### src/rtl/uart_pkg.sv
`default_nettype none
// ============================================================================
// Module   : uart_pkg
// Purpose  : Shared UART definitions: data width, FSM state encoding and the
//            baud divisor helper, used by both uart_tx and uart_rx.
// Revision : 1.0
// ============================================================================
package uart_pkg;

  localparam int UART_DATA_W = 8;

  typedef enum logic [2:0] {
    IDLE   = 3'd0,
    START  = 3'd1,
    DATA   = 3'd2,
    PARITY = 3'd3,
    STOP   = 3'd4
  } uart_state_t;

  // Clocks per bit-time; integer division truncates toward zero.
  function automatic int clks_per_bit(input int clk_freq, input int baud);
    return clk_freq / baud;
  endfunction

endpackage
`default_nettype wire

### src/rtl/uart_tx_fifo.sv
`default_nettype none
// ============================================================================
// Module   : uart_tx_fifo
// Purpose  : Single-clock byte FIFO for the UART transmitter. Push/pop are
//            qualified internally by full/empty; push and pop in the same
//            cycle both take effect and leave the count unchanged.
// Revision : 1.0
// ============================================================================
module uart_tx_fifo
  import uart_pkg::*;
#(
  parameter int DEPTH = 16
) (
  input  logic                   clk,
  input  logic                   rst,
  input  logic                   push,
  input  logic [UART_DATA_W-1:0] push_data,
  input  logic                   pop,
  output logic [UART_DATA_W-1:0] pop_data,
  output logic                   full,
  output logic                   empty,
  output logic [$clog2(DEPTH):0] count
);

  localparam int AW = $clog2(DEPTH);
  localparam int CW = AW + 1;

  logic [UART_DATA_W-1:0] r_mem [DEPTH];
  logic [AW-1:0]          r_wr_ptr;
  logic [AW-1:0]          r_rd_ptr;
  logic [CW-1:0]          r_count;
  logic                   w_do_push;
  logic                   w_do_pop;

  assign full      = (r_count == CW'(DEPTH));
  assign empty     = (r_count == '0);
  assign count     = r_count;
  assign w_do_push = push && !full;
  assign w_do_pop  = pop && !empty;
  assign pop_data  = r_mem[r_rd_ptr];

  // Pointers wrap naturally because DEPTH is a power of two.
  always_ff @(posedge clk or negedge rst) begin
    if (!rst) begin
      r_wr_ptr <= '0;
      r_rd_ptr <= '0;
      r_count  <= '0;
    end else begin
      if (w_do_push) r_wr_ptr <= r_wr_ptr + AW'(1);
      if (w_do_pop)  r_rd_ptr <= r_rd_ptr + AW'(1);
      case ({w_do_push, w_do_pop})
        2'b10:   r_count <= r_count + CW'(1);
        2'b01:   r_count <= r_count - CW'(1);
        default: r_count <= r_count;
      endcase
    end
  end

  // Storage needs no reset; only the pointers define validity.
  always_ff @(posedge clk) begin
    if (w_do_push) r_mem[r_wr_ptr] <= push_data;
  end

endmodule
`default_nettype wire

### src/rtl/uart_tx.sv
`default_nettype none
// ============================================================================
// Module   : uart_tx
// Purpose  : Buffered UART transmitter. Bytes enter a FIFO over valid/ready
//            and leave as back-to-back 8N1 frames, LSB first, on a registered
//            tx line. Define UART_TX_PARITY_EN for 8E1 framing (even parity
//            bit captured at pop, inserted between data and stop).
// Revision : 1.0
// ============================================================================
module uart_tx
  import uart_pkg::*;
#(
  parameter int CLK_FREQ   = 100_000_000,
  parameter int BAUD       = 115200,
  parameter int FIFO_DEPTH = 16
) (
  input  logic                        clk,
  input  logic                        rst,
  input  logic [UART_DATA_W-1:0]      tx_data,
  input  logic                        tx_valid,
  output logic                        tx_ready,
  output logic                        tx,
  output logic                        busy,
  output logic [$clog2(FIFO_DEPTH):0] fifo_count
);

  localparam int CLKS_PER_BIT = clks_per_bit(CLK_FREQ, BAUD);
  localparam int CNT_W        = (CLKS_PER_BIT > 1) ? $clog2(CLKS_PER_BIT) : 1;
  localparam logic [CNT_W-1:0] CNT_MAX = CNT_W'(CLKS_PER_BIT - 1);

  uart_state_t            r_state;
  logic [CNT_W-1:0]       r_cnt;
  logic [2:0]             r_bit_idx;
  logic [UART_DATA_W-1:0] r_shift;
  logic                   r_tx;
  logic                   w_full;
  logic                   w_empty;
  logic                   w_pop;
  logic                   w_bit_end;
  logic [UART_DATA_W-1:0] w_pop_data;
`ifdef UART_TX_PARITY_EN
  logic                   r_parity;
`endif

  assign w_bit_end = (r_cnt == CNT_MAX);
  // Pop when idle with data waiting, or at the last stop-bit cycle so the
  // next start bit follows with no idle gap.
  assign w_pop     = !w_empty &&
                     ((r_state == IDLE) || ((r_state == STOP) && w_bit_end));
  assign tx_ready  = !w_full;
  assign busy      = (r_state != IDLE) || !w_empty;
  assign tx        = r_tx;

  uart_tx_fifo #(
    .DEPTH (FIFO_DEPTH)
  ) u_fifo (
    .clk       (clk),
    .rst       (rst),
    .push      (tx_valid && tx_ready),
    .push_data (tx_data),
    .pop       (w_pop),
    .pop_data  (w_pop_data),
    .full      (w_full),
    .empty     (w_empty),
    .count     (fifo_count)
  );

`ifdef UART_TX_PARITY_EN
  // Even parity of the byte, latched as it leaves the FIFO.
  always_ff @(posedge clk or negedge rst) begin
    if (!rst)       r_parity <= 1'b0;
    else if (w_pop) r_parity <= ^w_pop_data;
  end
`endif

  // Frame sequencer: state, baud counter, shift register and the tx flop.
  always_ff @(posedge clk or negedge rst) begin
    if (!rst) begin
      r_state   <= IDLE;
      r_cnt     <= '0;
      r_bit_idx <= '0;
      r_shift   <= '0;
      r_tx      <= 1'b1;
    end else begin
      case (r_state)
        IDLE: begin
          r_cnt <= '0;
          r_tx  <= 1'b1;
          if (!w_empty) begin
            r_shift <= w_pop_data;
            r_tx    <= 1'b0;
            r_state <= START;
          end
        end
        START: begin
          if (w_bit_end) begin
            r_cnt     <= '0;
            r_bit_idx <= '0;
            r_tx      <= r_shift[0];
            r_state   <= DATA;
          end else begin
            r_cnt <= r_cnt + CNT_W'(1);
          end
        end
        DATA: begin
          if (w_bit_end) begin
            r_cnt <= '0;
            if (r_bit_idx == 3'd7) begin
`ifdef UART_TX_PARITY_EN
              r_tx    <= r_parity;
              r_state <= PARITY;
`else
              r_tx    <= 1'b1;
              r_state <= STOP;
`endif
            end else begin
              r_shift   <= r_shift >> 1;
              r_tx      <= r_shift[1];
              r_bit_idx <= r_bit_idx + 3'd1;
            end
          end else begin
            r_cnt <= r_cnt + CNT_W'(1);
          end
        end
`ifdef UART_TX_PARITY_EN
        PARITY: begin
          if (w_bit_end) begin
            r_cnt   <= '0;
            r_tx    <= 1'b1;
            r_state <= STOP;
          end else begin
            r_cnt <= r_cnt + CNT_W'(1);
          end
        end
`endif
        STOP: begin
          if (w_bit_end) begin
            r_cnt <= '0;
            if (!w_empty) begin
              r_shift <= w_pop_data;
              r_tx    <= 1'b0;
              r_state <= START;
            end else begin
              r_tx    <= 1'b1;
              r_state <= IDLE;
            end
          end else begin
            r_cnt <= r_cnt + CNT_W'(1);
          end
        end
        default: begin
          r_cnt   <= '0;
          r_tx    <= 1'b1;
          r_state <= IDLE;
        end
      endcase
    end
  end

endmodule
`default_nettype wire
### config.mk
export PLATFORM = asap7
export DESIGN_NAME = uart_tx
export DESIGN_NICKNAME = d
export VERILOG_FILES = /design/src/rtl/uart_pkg.sv /design/src/rtl/uart_tx_fifo.sv /design/src/rtl/uart_tx.sv
export SDC_FILE = /design/constraint.sdc
export NUM_CORES = 1
export LEC_CHECK = 0
export CAP_MARGIN = 20
export CORE_MARGIN = 2.5
export CORE_UTILIZATION = 55
export CORNER = TC
export CTS_CLUSTER_SIZE = 40
export DETAILED_ROUTE_END_ITERATION = 16
export DONT_BUFFER_PORTS = 1
export PLACE_DENSITY = 0.7
export SLEW_MARGIN = 30
export SYNTH_ARGS = -nofsm -noshare
export SYNTH_HDL_FRONTEND = slang
export SYNTH_SLANG_ARGS = --single-unit
### constraint.sdc
# times in ps, capacitances in fF
create_clock -name clk -period 582 [get_ports clk]
set_input_delay 116.4 -clock clk [delete_from_list [all_inputs] [get_ports clk]]
set_output_delay 116.4 -clock clk [all_outputs]
set_load 2 [all_outputs]
==> impl_metrics.json, run 1 <==
{
  "crit_chain": "OR4x1 > NOR3x1 > AO21x1 > AND3x1 > FAx1 > OR4x1 > AO21x1 > OA21x2 > XNOR2x2",
  "yosys.cell_types.count": 33,
  "holdCritPathClass": "input port to async pin",
  "cts_sinks": 166,
  "cp_slowest_cell": "DFFASRHQNx1",
  "place_congestion": 0.523,
  "grt_max_degree": 68,
  "die_w_um": 19.5,
  "drc": 0,
  "cts.clk_slew.worst_paths_ps": 17,
  "yosys_warnings": 1,
  "netlist_instances": 867,
  "drtPass1Iterations": 4,
  "internal_power_mw": 1.02,
  "io_buffers": 0,
  "ir_worst_vdd_mv": 3.41,
  "antenna_left": 0,
  "drt_iter0_drc": 174,
  "maxCapViolCount": 0,
  "finalSetupViolations": 0,
  "seqCellArea_um2": 51.7,
  "syn_to_final_growth_pct": 5.29,
  "routed_wl_mm": 2.17,
  "wl_per_cell_um": 2.20,
  "clockPowerShare_pct": 23.0,
  "start_util_pct": 56.0,
  "cts_resized": 0,
  "cp_data_arrival_time_ps": 477,
  "final_max_slew_viol_count": 0,
  "period_minus_slack_ps": 410,
  "swShare_pct": 29.3,
  "syn_area_um2": 116,
  "p_sw_uw": 423,
  "grtUsageTotal_pct": 6.78,
  "static-leakage-power_nw": 98.8,
  "fin_nets": 875,
  "vias_per_cell": 7.46,
  "grt_pass1_wl_mm": 3.40,
  "reg2reg_from": "r_cnt[0]",
  "cellPowerDensity_nw_per_um2": 11800,
  "critPathMaxFanout": 10,
  "antenna_cells": 0,
  "finalPower_mw": 1.45,
  "synth_area_per_cell_um2": 0.134,
  "final-hold-violation-count": 0,
  "cp.required_ps": 649,
  "crit_start": "r_cnt[0]",
  "crit_buf_inv": 0,
  "pwr-share-comb_pct": 29.0,
  "cts_setup_buffers": 0,
  "relSlewSlack_pct": 42.0,
  "ios": 19,
  "clockBufferDepth": 2,
  "fin_crit_sh_pct": 70.5,
  "grt_remaining_overflow": 0,
  "status": "complete, no violations",
  "worst_clock_skew_ps": 7.93,
  "synth.yosys.seq_area_share_pct": 44.6,
  "critPathLaunchType": "register",
  "cts_tree": "built",
  "vias": 7326,
  "path_delay_family": "simple AND/OR/NAND/NOR gates",
  "die-area_um2": 381,
  "ys_ff_latch": 166,
  "clk_latency_ps": 88,
  "worstSetupEndpointType": "register",
  "setup_tns_ps": 0,
  "dp_hpwl_mm": 1.40,
  "crit_path_max_incr_delay_ps": 77,
  "critical_path_class": "register to register",
  "multi_input_area_um2": 56.6,
  "worst_slew_pin_slew_ps": 186,
  "drive_gt1_share_pct": 21.3,
  "grt_pass1_vias": 6744,
  "fmax_mhz": 2440,
  "numCtsBuffers": 17,
  "root_buffer": "BUFx4",
  "cts_max_level": 4,
  "fillCellCount": 1025,
  "fp-row-count": 53,
  "core_area_um2": 207,
  "rsz0062_at_grt": "false",
  "power_frac_seq_pct": 48.0,
  "die_h_um": 19.5
}
cell type report:
type,count,area share [%]
timing repair buffer,3,0.191
clock buffer,22,3.99
tie,38,1.36
inverter,41,1.50
tap,106,2.53
clock inverter,10,1.78
sequential,166,42.3
multi-input combinational,596,46.3
synthesized netlist by cell type, drive strengths merged:
| library cell | number | area [um2] |
|---|---|---|
| AO21 | 166 | 14.5 |
| OA21 | 49 | 5.00 |
| XNOR2 | 12 | 1.92 |
| AND3 | 21 | 1.84 |
| NOR3 | 1 | 0.160 |
| AOI22 | 3 | 0.437 |
| DFFASRHQN | 38 | 14.4 |
| AND2 | 72 | 6.30 |
| AND5 | 2 | 0.233 |
| DFFHQN | 128 | 37.3 |
| TIEHI | 1 | 0.0437 |
| NAND2 | 61 | 5.34 |
| OR2 | 5 | 0.437 |
| XOR2 | 2 | 0.321 |
| AO33 | 2 | 0.292 |
| OA211 | 6 | 0.700 |
| OR3 | 35 | 3.06 |
| FA | 1 | 0.204 |
| AO22 | 27 | 3.54 |
| OAI21 | 3 | 0.350 |
| AND4 | 9 | 0.933 |
| OR4 | 7 | 0.714 |
| INV | 41 | 1.81 |
| NOR2 | 100 | 8.81 |
| AOI21 | 11 | 1.28 |
| BUF | 63 | 5.88 |
| NAND3 | 1 | 0.160 |
power by group through the flow:
stage | combinational, mW | sequential [mW] | clock (mW)
after floorplan | 0.414 | 0.686 | 0
after global placement | 0.410 | 0.703 | 0
after detailed placement | 0.416 | 0.706 | 0
after CTS | 0.419 | 0.695 | 0.335
after global routing | 0.439 | 0.703 | 0.345
final | 0.419 | 0.695 | 0.333
worst register-to-register path: cells and delay by family, from the launching register on:
| family | cells | stage delay (ps) |
|---|---|---|
| AOI/OAI and AO/OA | 3 | 92 |
| xor gates and xnor gates | 1 | 28 |
| adders and majority gates | 1 | 35 |
| DFF | 1 | 77 |
| and+or+nand+nor | 4 | 160 |
sequential cells by signal, indices dropped and copies added, names as in the netlist:
name	cells
r_shift	8
u_fifo.r_rd_ptr	4
r_bit_idx	3
tx	1
r_cnt	10
u_fifo.r_wr_ptr	4
u_fifo.count	5
u_fifo.r_mem	128
r_state	3
stage by stage:
step           hold slack, ps  utilization [%]  worst slack (ps)  std cells  instance area, um2
2_1_floorplan            55.2                -               205        904                 118
3_3_place_gp             57.8             55.5               187        948                 115
3_5_place_dp             59.4             55.5               182        948                 115
4_1_cts                  3.23             58.9               171        980                 122
5_1_grt                -0.246             59.0               161        982                 122
6_report                 5.30             59.0               172        982                 122
cells by family after synthesis:
| family | after synthesis | synth area share [%] |
|---|---|---|
| buf+inv | 104 | 6.62 |
| fa+ha+maj | 1 | 0.176 |
| simple gates | 314 | 24.1 |
| other cells | 1 | 0.0377 |
| xor+xnor | 14 | 1.94 |
| compound gates | 267 | 22.5 |
| flops | 166 | 44.6 |
per-layer routing:
| metal | routed length [um] | global-route usage, % | share of wire, % | up-vias |
|---|---|---|---|---|
| M4 | 190 | 2.28 | 8.8 | 26 |
| M7 | 0 | 0 | 0 | - |
| M5 | 20 | 1.14 | 0.92 | 2 |
| M3 | 1130 | 14.6 | 52 | 349 |
| M2 | 823 | 14.7 | 38 | 4085 |
| M1 | - | - | - | 2864 |
| M6 | 0 | 0 | 0 | 0 |
layout by cell type (no fill, tap or decap), types with 8 or more instances in the layout:
cell	count
XNOR2x2	12
BUFx10	16
AND2x2	72
AO22x1	27
AND3x1	21
OA21x2	49
AOI21x1	11
DFFHQNx1	128
NOR2x1	99
NAND2x1	61
INVx1	39
TIEHIx1	38
OR3x1	35
AND4x1	8
DFFASRHQNx1	38
AO21x1	166
worst paths after layout:
path / endpoint / slack [ps] / cells after the start
setup / recovery: u_fifo.count[4] / 172 / 9
hold / removal: r_state[0] / 5 / 0
setup reg to reg: u_fifo.count[4] / 172 / 9
hold reg to reg: tx / 58 / 1
max in group asynchronous: tx / 506 / 1
min in group clk: u_fifo.r_mem[4][0] / 33 / 1
timing repair:
item / CTS / global route
hold buffers: 0 / 2
hold endpoints to repair: 0 / 11
endpoints found under the setup margin: 0 / 0
No activity file was read; power rests on OpenSTA's default activity.
==> run 2, diff against run 1 <==
==> constraint.sdc (replaced) <==
# times in ps, capacitances in fF
create_clock -name clk -period 410 [get_ports clk]
set_input_delay 82 -clock clk [delete_from_list [all_inputs] [get_ports clk]]
set_output_delay 82 -clock clk [all_outputs]
set_load 2 [all_outputs]
==> run 2 against run 1 <==
Clock-buffer cell count shrank 1. Clock power is 31% higher. Cell count grew 2.2%. Sequential cell count unchanged. Sequential share of layout area down 0.47 points. Global-route usage about the same. Non-clock buffer count rose by 22. Critical path depth is the same. Combinational power up 46%. Fmax rose by 8.3%. Register-to-register slack lost 140 ps. Clock skew shrank 1.4 ps. Critical endpoint unchanged.
==> impl_metrics.json, run 2 (synthesized netlist as in run 1, its figures left out) <==
{
  "relSlewSlack_pct": 45.6,
  "cp_slowest_cell": "DFFASRHQNx1",
  "root_buffer": "BUFx4",
  "cts_max_level": 4,
  "routed_wl_mm": 2.29,
  "internal_power_mw": 1.42,
  "fmax_mhz": 2640,
  "r2r_slack_ps": 31,
  "die_h_um": 19.5,
  "holdCritPathClass": "input port to register",
  "wl_m3_mm": 1.15,
  "start_util_pct": 56.0,
  "die-area_um2": 381,
  "dp_hpwl_mm": 1.41,
  "rsz0062_at_grt": "false",
  "pwr-share-comb_pct": 30.1,
  "hold_path_depth": 1,
  "finalSetupViolations": 0,
  "critPathLaunchType": "register",
  "grt_pass1_vias": 6683,
  "fin_nets": 897,
  "cts.clk_slew.worst_paths_ps": 17,
  "drt_iter0_drc": 178,
  "drtPass1Iterations": 3,
  "syn_to_final_growth_pct": 6.47,
  "largest_register_ffs": 128,
  "wl_per_cell_um": 2.28,
  "cts_tree": "built",
  "drc": 0,
  "crit_chain": "OR4x1 > NOR3x1 > AO21x1 > AND3x1 > FAx1 > OR4x1 > AO21x1 > OA21x2 > XNOR2x2",
  "worst_slew_pin_slew_ps": 174,
  "ios": 19,
  "fp-row-count": 53,
  "period_minus_slack_ps": 379,
  "mostFrequentLayoutCell": "AO21x1",
  "maxCapViolCount": 0,
  "worstSetupEndpointType": "register",
  "cts_setup_buffers": 0,
  "clockBufferDepth": 2,
  "reg2reg_depth": 9,
  "die_w_um": 19.5,
  "worst_clock_skew_ps": 6.55,
  "final_max_slew_viol_count": 0,
  "antenna_cells": 0,
  "vias_per_cell": 7.41,
  "r2r-end": "u_fifo.count[4]",
  "clockPowerShare_pct": 21.4,
  "vias": 7444,
  "cp.required_ps": 475,
  "io_buffers": 0,
  "grt_pass1_wl_mm": 3.40,
  "antenna_left": 0,
  "status": "complete, no violations",
  "reg_top3": "u_fifo.r_mem: 128 flops, r_cnt: 10 flops, r_shift: 8 flops",
  "place_congestion": 0.540,
  "p_sw_uw": 610,
  "whs_ps": 4.33,
  "grt_remaining_overflow": 0,
  "grtUsageTotal_pct": 6.77,
  "numCtsBuffers": 17,
  "top_register": "u_fifo.r_mem",
  "m4_length_um": 236,
  "fin_area_um2": 124,
  "setup_tns_ps": 0,
  "reg2reg_from": "r_cnt[0]",
  "setup_slack_ps": 31.0,
  "wl_m2_um": 882,
  "drive_gt1_share_pct": 23.3,
  "fin_crit_sh_pct": 92.4,
  "crit_path_max_incr_delay_ps": 77,
  "mostFrequentLayoutCells": "AO21x1 (166), DFFHQNx1 (128), NOR2x1 (99)",
  "final-hold-violation-count": 0,
  "clk_latency_ps": 86,
  "critical_path_class": "register to register",
  "place_area_um2": 116,
  "fillCellCount": 1056,
  "power_frac_seq_pct": 48.4,
  "min_from": "tx_data[6]",
  "swShare_pct": 30.0,
  "core_area_um2": 207,
  "ir_worst_vdd_mv": 4.93,
  "cellPowerDensity_nw_per_um2": 16500,
  "hold_end": "u_fifo.r_mem[7][6]",
  "cts_sinks": 166,
  "cp_data_arrival_time_ps": 444,
  "critPathMaxFanout": 5,
  "place_ws_ps": 43.6,
  "finalPower_mw": 2.03,
  "ctsHoldBuffers": 1,
  "static-leakage-power_nw": 100,
  "cts_resized": 0,
  "grt_max_degree": 40
}
[run 2: worst max-delay path: cells and delay by family (launching register included)]
kind | cells | cell delay (ps)
compound gates | 3 | 68
xor+xnor | 1 | 29
flops | 1 | 77
simple gates | 4 | 149
fa+ha+maj | 1 | 36
[run 2: worst max-delay path by stage]
stage,from,endpoint,slack (ps),cells past startpoint
finish,r_cnt[0],u_fifo.count[4],31,9
global route,r_cnt[0],u_fifo.count[4],27,9
CTS,r_cnt[0],u_fifo.count[4],36,9
detailed placement,r_cnt[0],u_fifo.count[4],44,9
global placement,r_cnt[0],u_fifo.count[4],49,9
floorplan,r_cnt[0],u_fifo.count[4],33,10
[run 2: per-layer routing]
metal / part of all wire [%] / vias to the layer above / global-route usage [%]
M7: 0 / - / 0
M6: 0 / 0 / 0
M5: 1.1 / 0 / 1.13
M4: 10 / 23 / 2.03
M3: 50 / 407 / 14.1
M2: 38 / 4106 / 15.5
M1: - / 2908 / -
[run 2: metrics by stage]
step | utilization (%) | cells
finish | 59.6 | 1004
global route | 59.6 | 1004
CTS | 59.1 | 989
detailed placement | 55.8 | 956
global placement | 55.8 | 956
floorplan | - | 904
[run 2: area by class of cell]
| cell class | count | area [um2] | area share (%) |
|---|---|---|---|
| repair buffers | 25 | 1.95 | 1.58 |
| multi-input cells | 596 | 56.6 | 45.8 |
| clock inverters | 11 | 2.46 | 1.99 |
| tie cells | 38 | 1.66 | 1.35 |
| inverters | 41 | 1.82 | 1.48 |
| clock buffers | 21 | 4.24 | 3.43 |
| well taps | 106 | 3.09 | 2.50 |
| flip-flops and latches | 166 | 51.7 | 41.9 |
[run 2: power groups by stage]
stage | Combinational, mW | Sequential [mW] | Clock [mW]
6_report | 0.612 | 0.985 | 0.436
5_1_grt | 0.640 | 0.997 | 0.453
4_1_cts | 0.604 | 0.985 | 0.438
3_5_place_dp | 0.597 | 1.00 | 0
3_3_place_gp | 0.590 | 0.997 | 0
2_1_floorplan | 0.588 | 0.973 | 0
==> run 3, diff against run 2 <==
--- a/config.mk
+++ b/config.mk
@@ -12,6 +12,7 @@
 export CTS_CLUSTER_SIZE = 40
 export DETAILED_ROUTE_END_ITERATION = 16
 export DONT_BUFFER_PORTS = 1
+export MAX_ROUTING_LAYER = M5
 export PLACE_DENSITY = 0.7
 export SLEW_MARGIN = 30
 export SYNTH_ARGS = -nofsm -noshare
==> run 3 against run 2 <==
Register-to-register slack gained 5 ps. Critical path depth is the same. Utilization grew 0.67 points. Cell count grew 2.4%. Sequential cell count is the same. Sequential share of layout area shrank 0.46 points. Global-route usage grew 2.3 points. Clock skew grew 0.73 ps. Combinational power grew 0.7%. Clock power shrank 7.6%.
==> impl_metrics.json, run 3 (synthesized netlist as in run 1, its figures left out) <==
{
  "cts_sinks": 166,
  "critical_path_class": "register to register",
  "root_buffer": "BUFx4",
  "m4_length_um": 244,
  "antenna_cells": 0,
  "swShare_pct": 30.7,
  "r2r_slack_ps": 36,
  "maxCapViolCount": 0,
  "grtUsageTotal_pct": 9.03,
  "internal_power_mw": 1.39,
  "cts_max_level": 4,
  "rsz0062_at_grt": "false",
  "die_h_um": 19.5,
  "dp_hpwl_mm": 1.41,
  "numCtsBuffers": 17,
  "period_minus_slack_ps": 374,
  "final_max_slew_viol_count": 0,
  "cts_setup_buffers": 0,
  "setup_tns_ps": 0,
  "die_w_um": 19.5,
  "reg_top3": "u_fifo.r_mem: 128 flops, r_cnt: 10 flops, r_shift: 8 flops",
  "routed_wl_mm": 2.49,
  "start_util_pct": 56.0,
  "worst_clock_skew_ps": 7.29,
  "clockPowerShare_pct": 20.1,
  "grt_pass1_wl_mm": 3.47,
  "setup_slack_ps": 36.0,
  "mostFrequentLayoutCells": "AO21x1 (166), DFFHQNx1 (128), NOR2x1 (99)",
  "syn_to_final_growth_pct": 7.67,
  "status": "complete, no violations",
  "drc": 0,
  "top_register": "u_fifo.r_mem",
  "finalPower_mw": 2.00,
  "ios": 19,
  "fp-row-count": 53,
  "finalSetupViolations": 0,
  "cts.clk_slew.worst_paths_ps": 17,
  "cts_tree": "built",
  "place_ws_ps": 45.6,
  "worst_slew_pin_slew_ps": 176,
  "grt_remaining_overflow": 0,
  "wl_m2_um": 968,
  "vias_per_cell": 7.55,
  "wl_m3_mm": 1.25,
  "fmax_mhz": 2670,
  "final-hold-violation-count": 0,
  "drive_gt1_share_pct": 25.3,
  "holdCritPathClass": "input port to register",
  "cp.required_ps": 476,
  "core_area_um2": 207,
  "antenna_left": 0,
  "cellPowerDensity_nw_per_um2": 16000,
  "grt_max_degree": 40,
  "wl_per_cell_um": 2.42,
  "clockBufferDepth": 2,
  "cp_data_arrival_time_ps": 440,
  "io_buffers": 0,
  "mostFrequentLayoutCell": "AO21x1",
  "die-area_um2": 381,
  "vias": 7757,
  "ir_worst_vdd_mv": 4.19,
  "clk_latency_ps": 87,
  "static-leakage-power_nw": 101,
  "worstSetupEndpointType": "register",
  "place_congestion": 0.593,
  "drt_iter0_drc": 150,
  "p_sw_uw": 615,
  "fin_nets": 921,
  "pwr-share-comb_pct": 30.8,
  "grt_pass1_vias": 6789,
  "drtPass1Iterations": 2,
  "largest_register_ffs": 128,
  "power_frac_seq_pct": 49.2,
  "critPathLaunchType": "register",
  "relSlewSlack_pct": 44.9,
  "fin_crit_sh_pct": 91.2,
  "critPathMaxFanout": 5
}
## run 3: cell count changes in the layout (fill, tap and decap cells not counted), sizes merged
| cell | change |
|---|---|
| BUF | +22 |
| CKINVDC | +1 |
| INV | +1 |
## run 3: path summary, 6_finish.rpt
check	depth (start not counted)	start	to
worst max register to register	9	r_cnt[0]	u_fifo.count[4]
worst min-delay path	1	tx_data[5]	u_fifo.r_mem[10][5]
worst min register to register	1	tx	tx
worst max-delay path	9	r_cnt[0]	u_fifo.count[4]
max in group asynchronous	1	rst	tx
min in group asynchronous	1	rst	u_fifo.count[0]
## run 3: stage by stage
stage	cell area, um2	hold WS, ps	cells	util, %
finish	125	4.61	1028	60.3
global route	125	0.576	1028	60.3
CTS	123	0.00677	1000	59.3
detailed placement	116	59.0	956	55.8
global placement	116	57.8	956	55.8
floorplan	118	55.2	904	-
## run 3: timing repair
action                    in CTS  in global routing
hold buffers                  12                 28
gates resized for setup        0                  0
hold endpoints to repair      61                 49
## run 3: final cells by class
cell class,count,area (um2)
multi-input cells,596,56.6
clock inverters,13,2.83
inverters,41,1.82
flip-flops and latches,166,51.7
repair buffers,49,3.70
tie cells,38,1.66
fillers,1034,82.2
well taps,106,3.09
clock buffers,19,3.51
## run 3: power groups by stage
stage               Combinational (mW)  Clock (mW)  Sequential (mW)
floorplan                        0.588           0            0.973
global placement                 0.590           0            0.997
detailed placement               0.596           0             1.00
CTS                              0.605       0.404            0.984
global route                     0.645       0.419            0.997
finish                           0.616       0.403            0.985
## run 3: per-layer routing
| layer | track usage (%) | part of all wire (%) |
|---|---|---|
| M4 | 1.98 | 9.8 |
| M2 | 16.0 | 39 |
| M3 | 14.3 | 50 |
| M5 | 1.26 | 1.1 |
| M6 | - | 0 |
| M7 | - | 0 |
## run 3: worst max-delay path, stage by stage, from the launching register on
cell and delay (ps):
DFFASRHQNx1 76, OR4x1 47, NOR3x1 26, AO21x1 26
AND3x1 30, FAx1 35, OR4x1 45, AO21x1 23
OA21x2 18, XNOR2x2 29
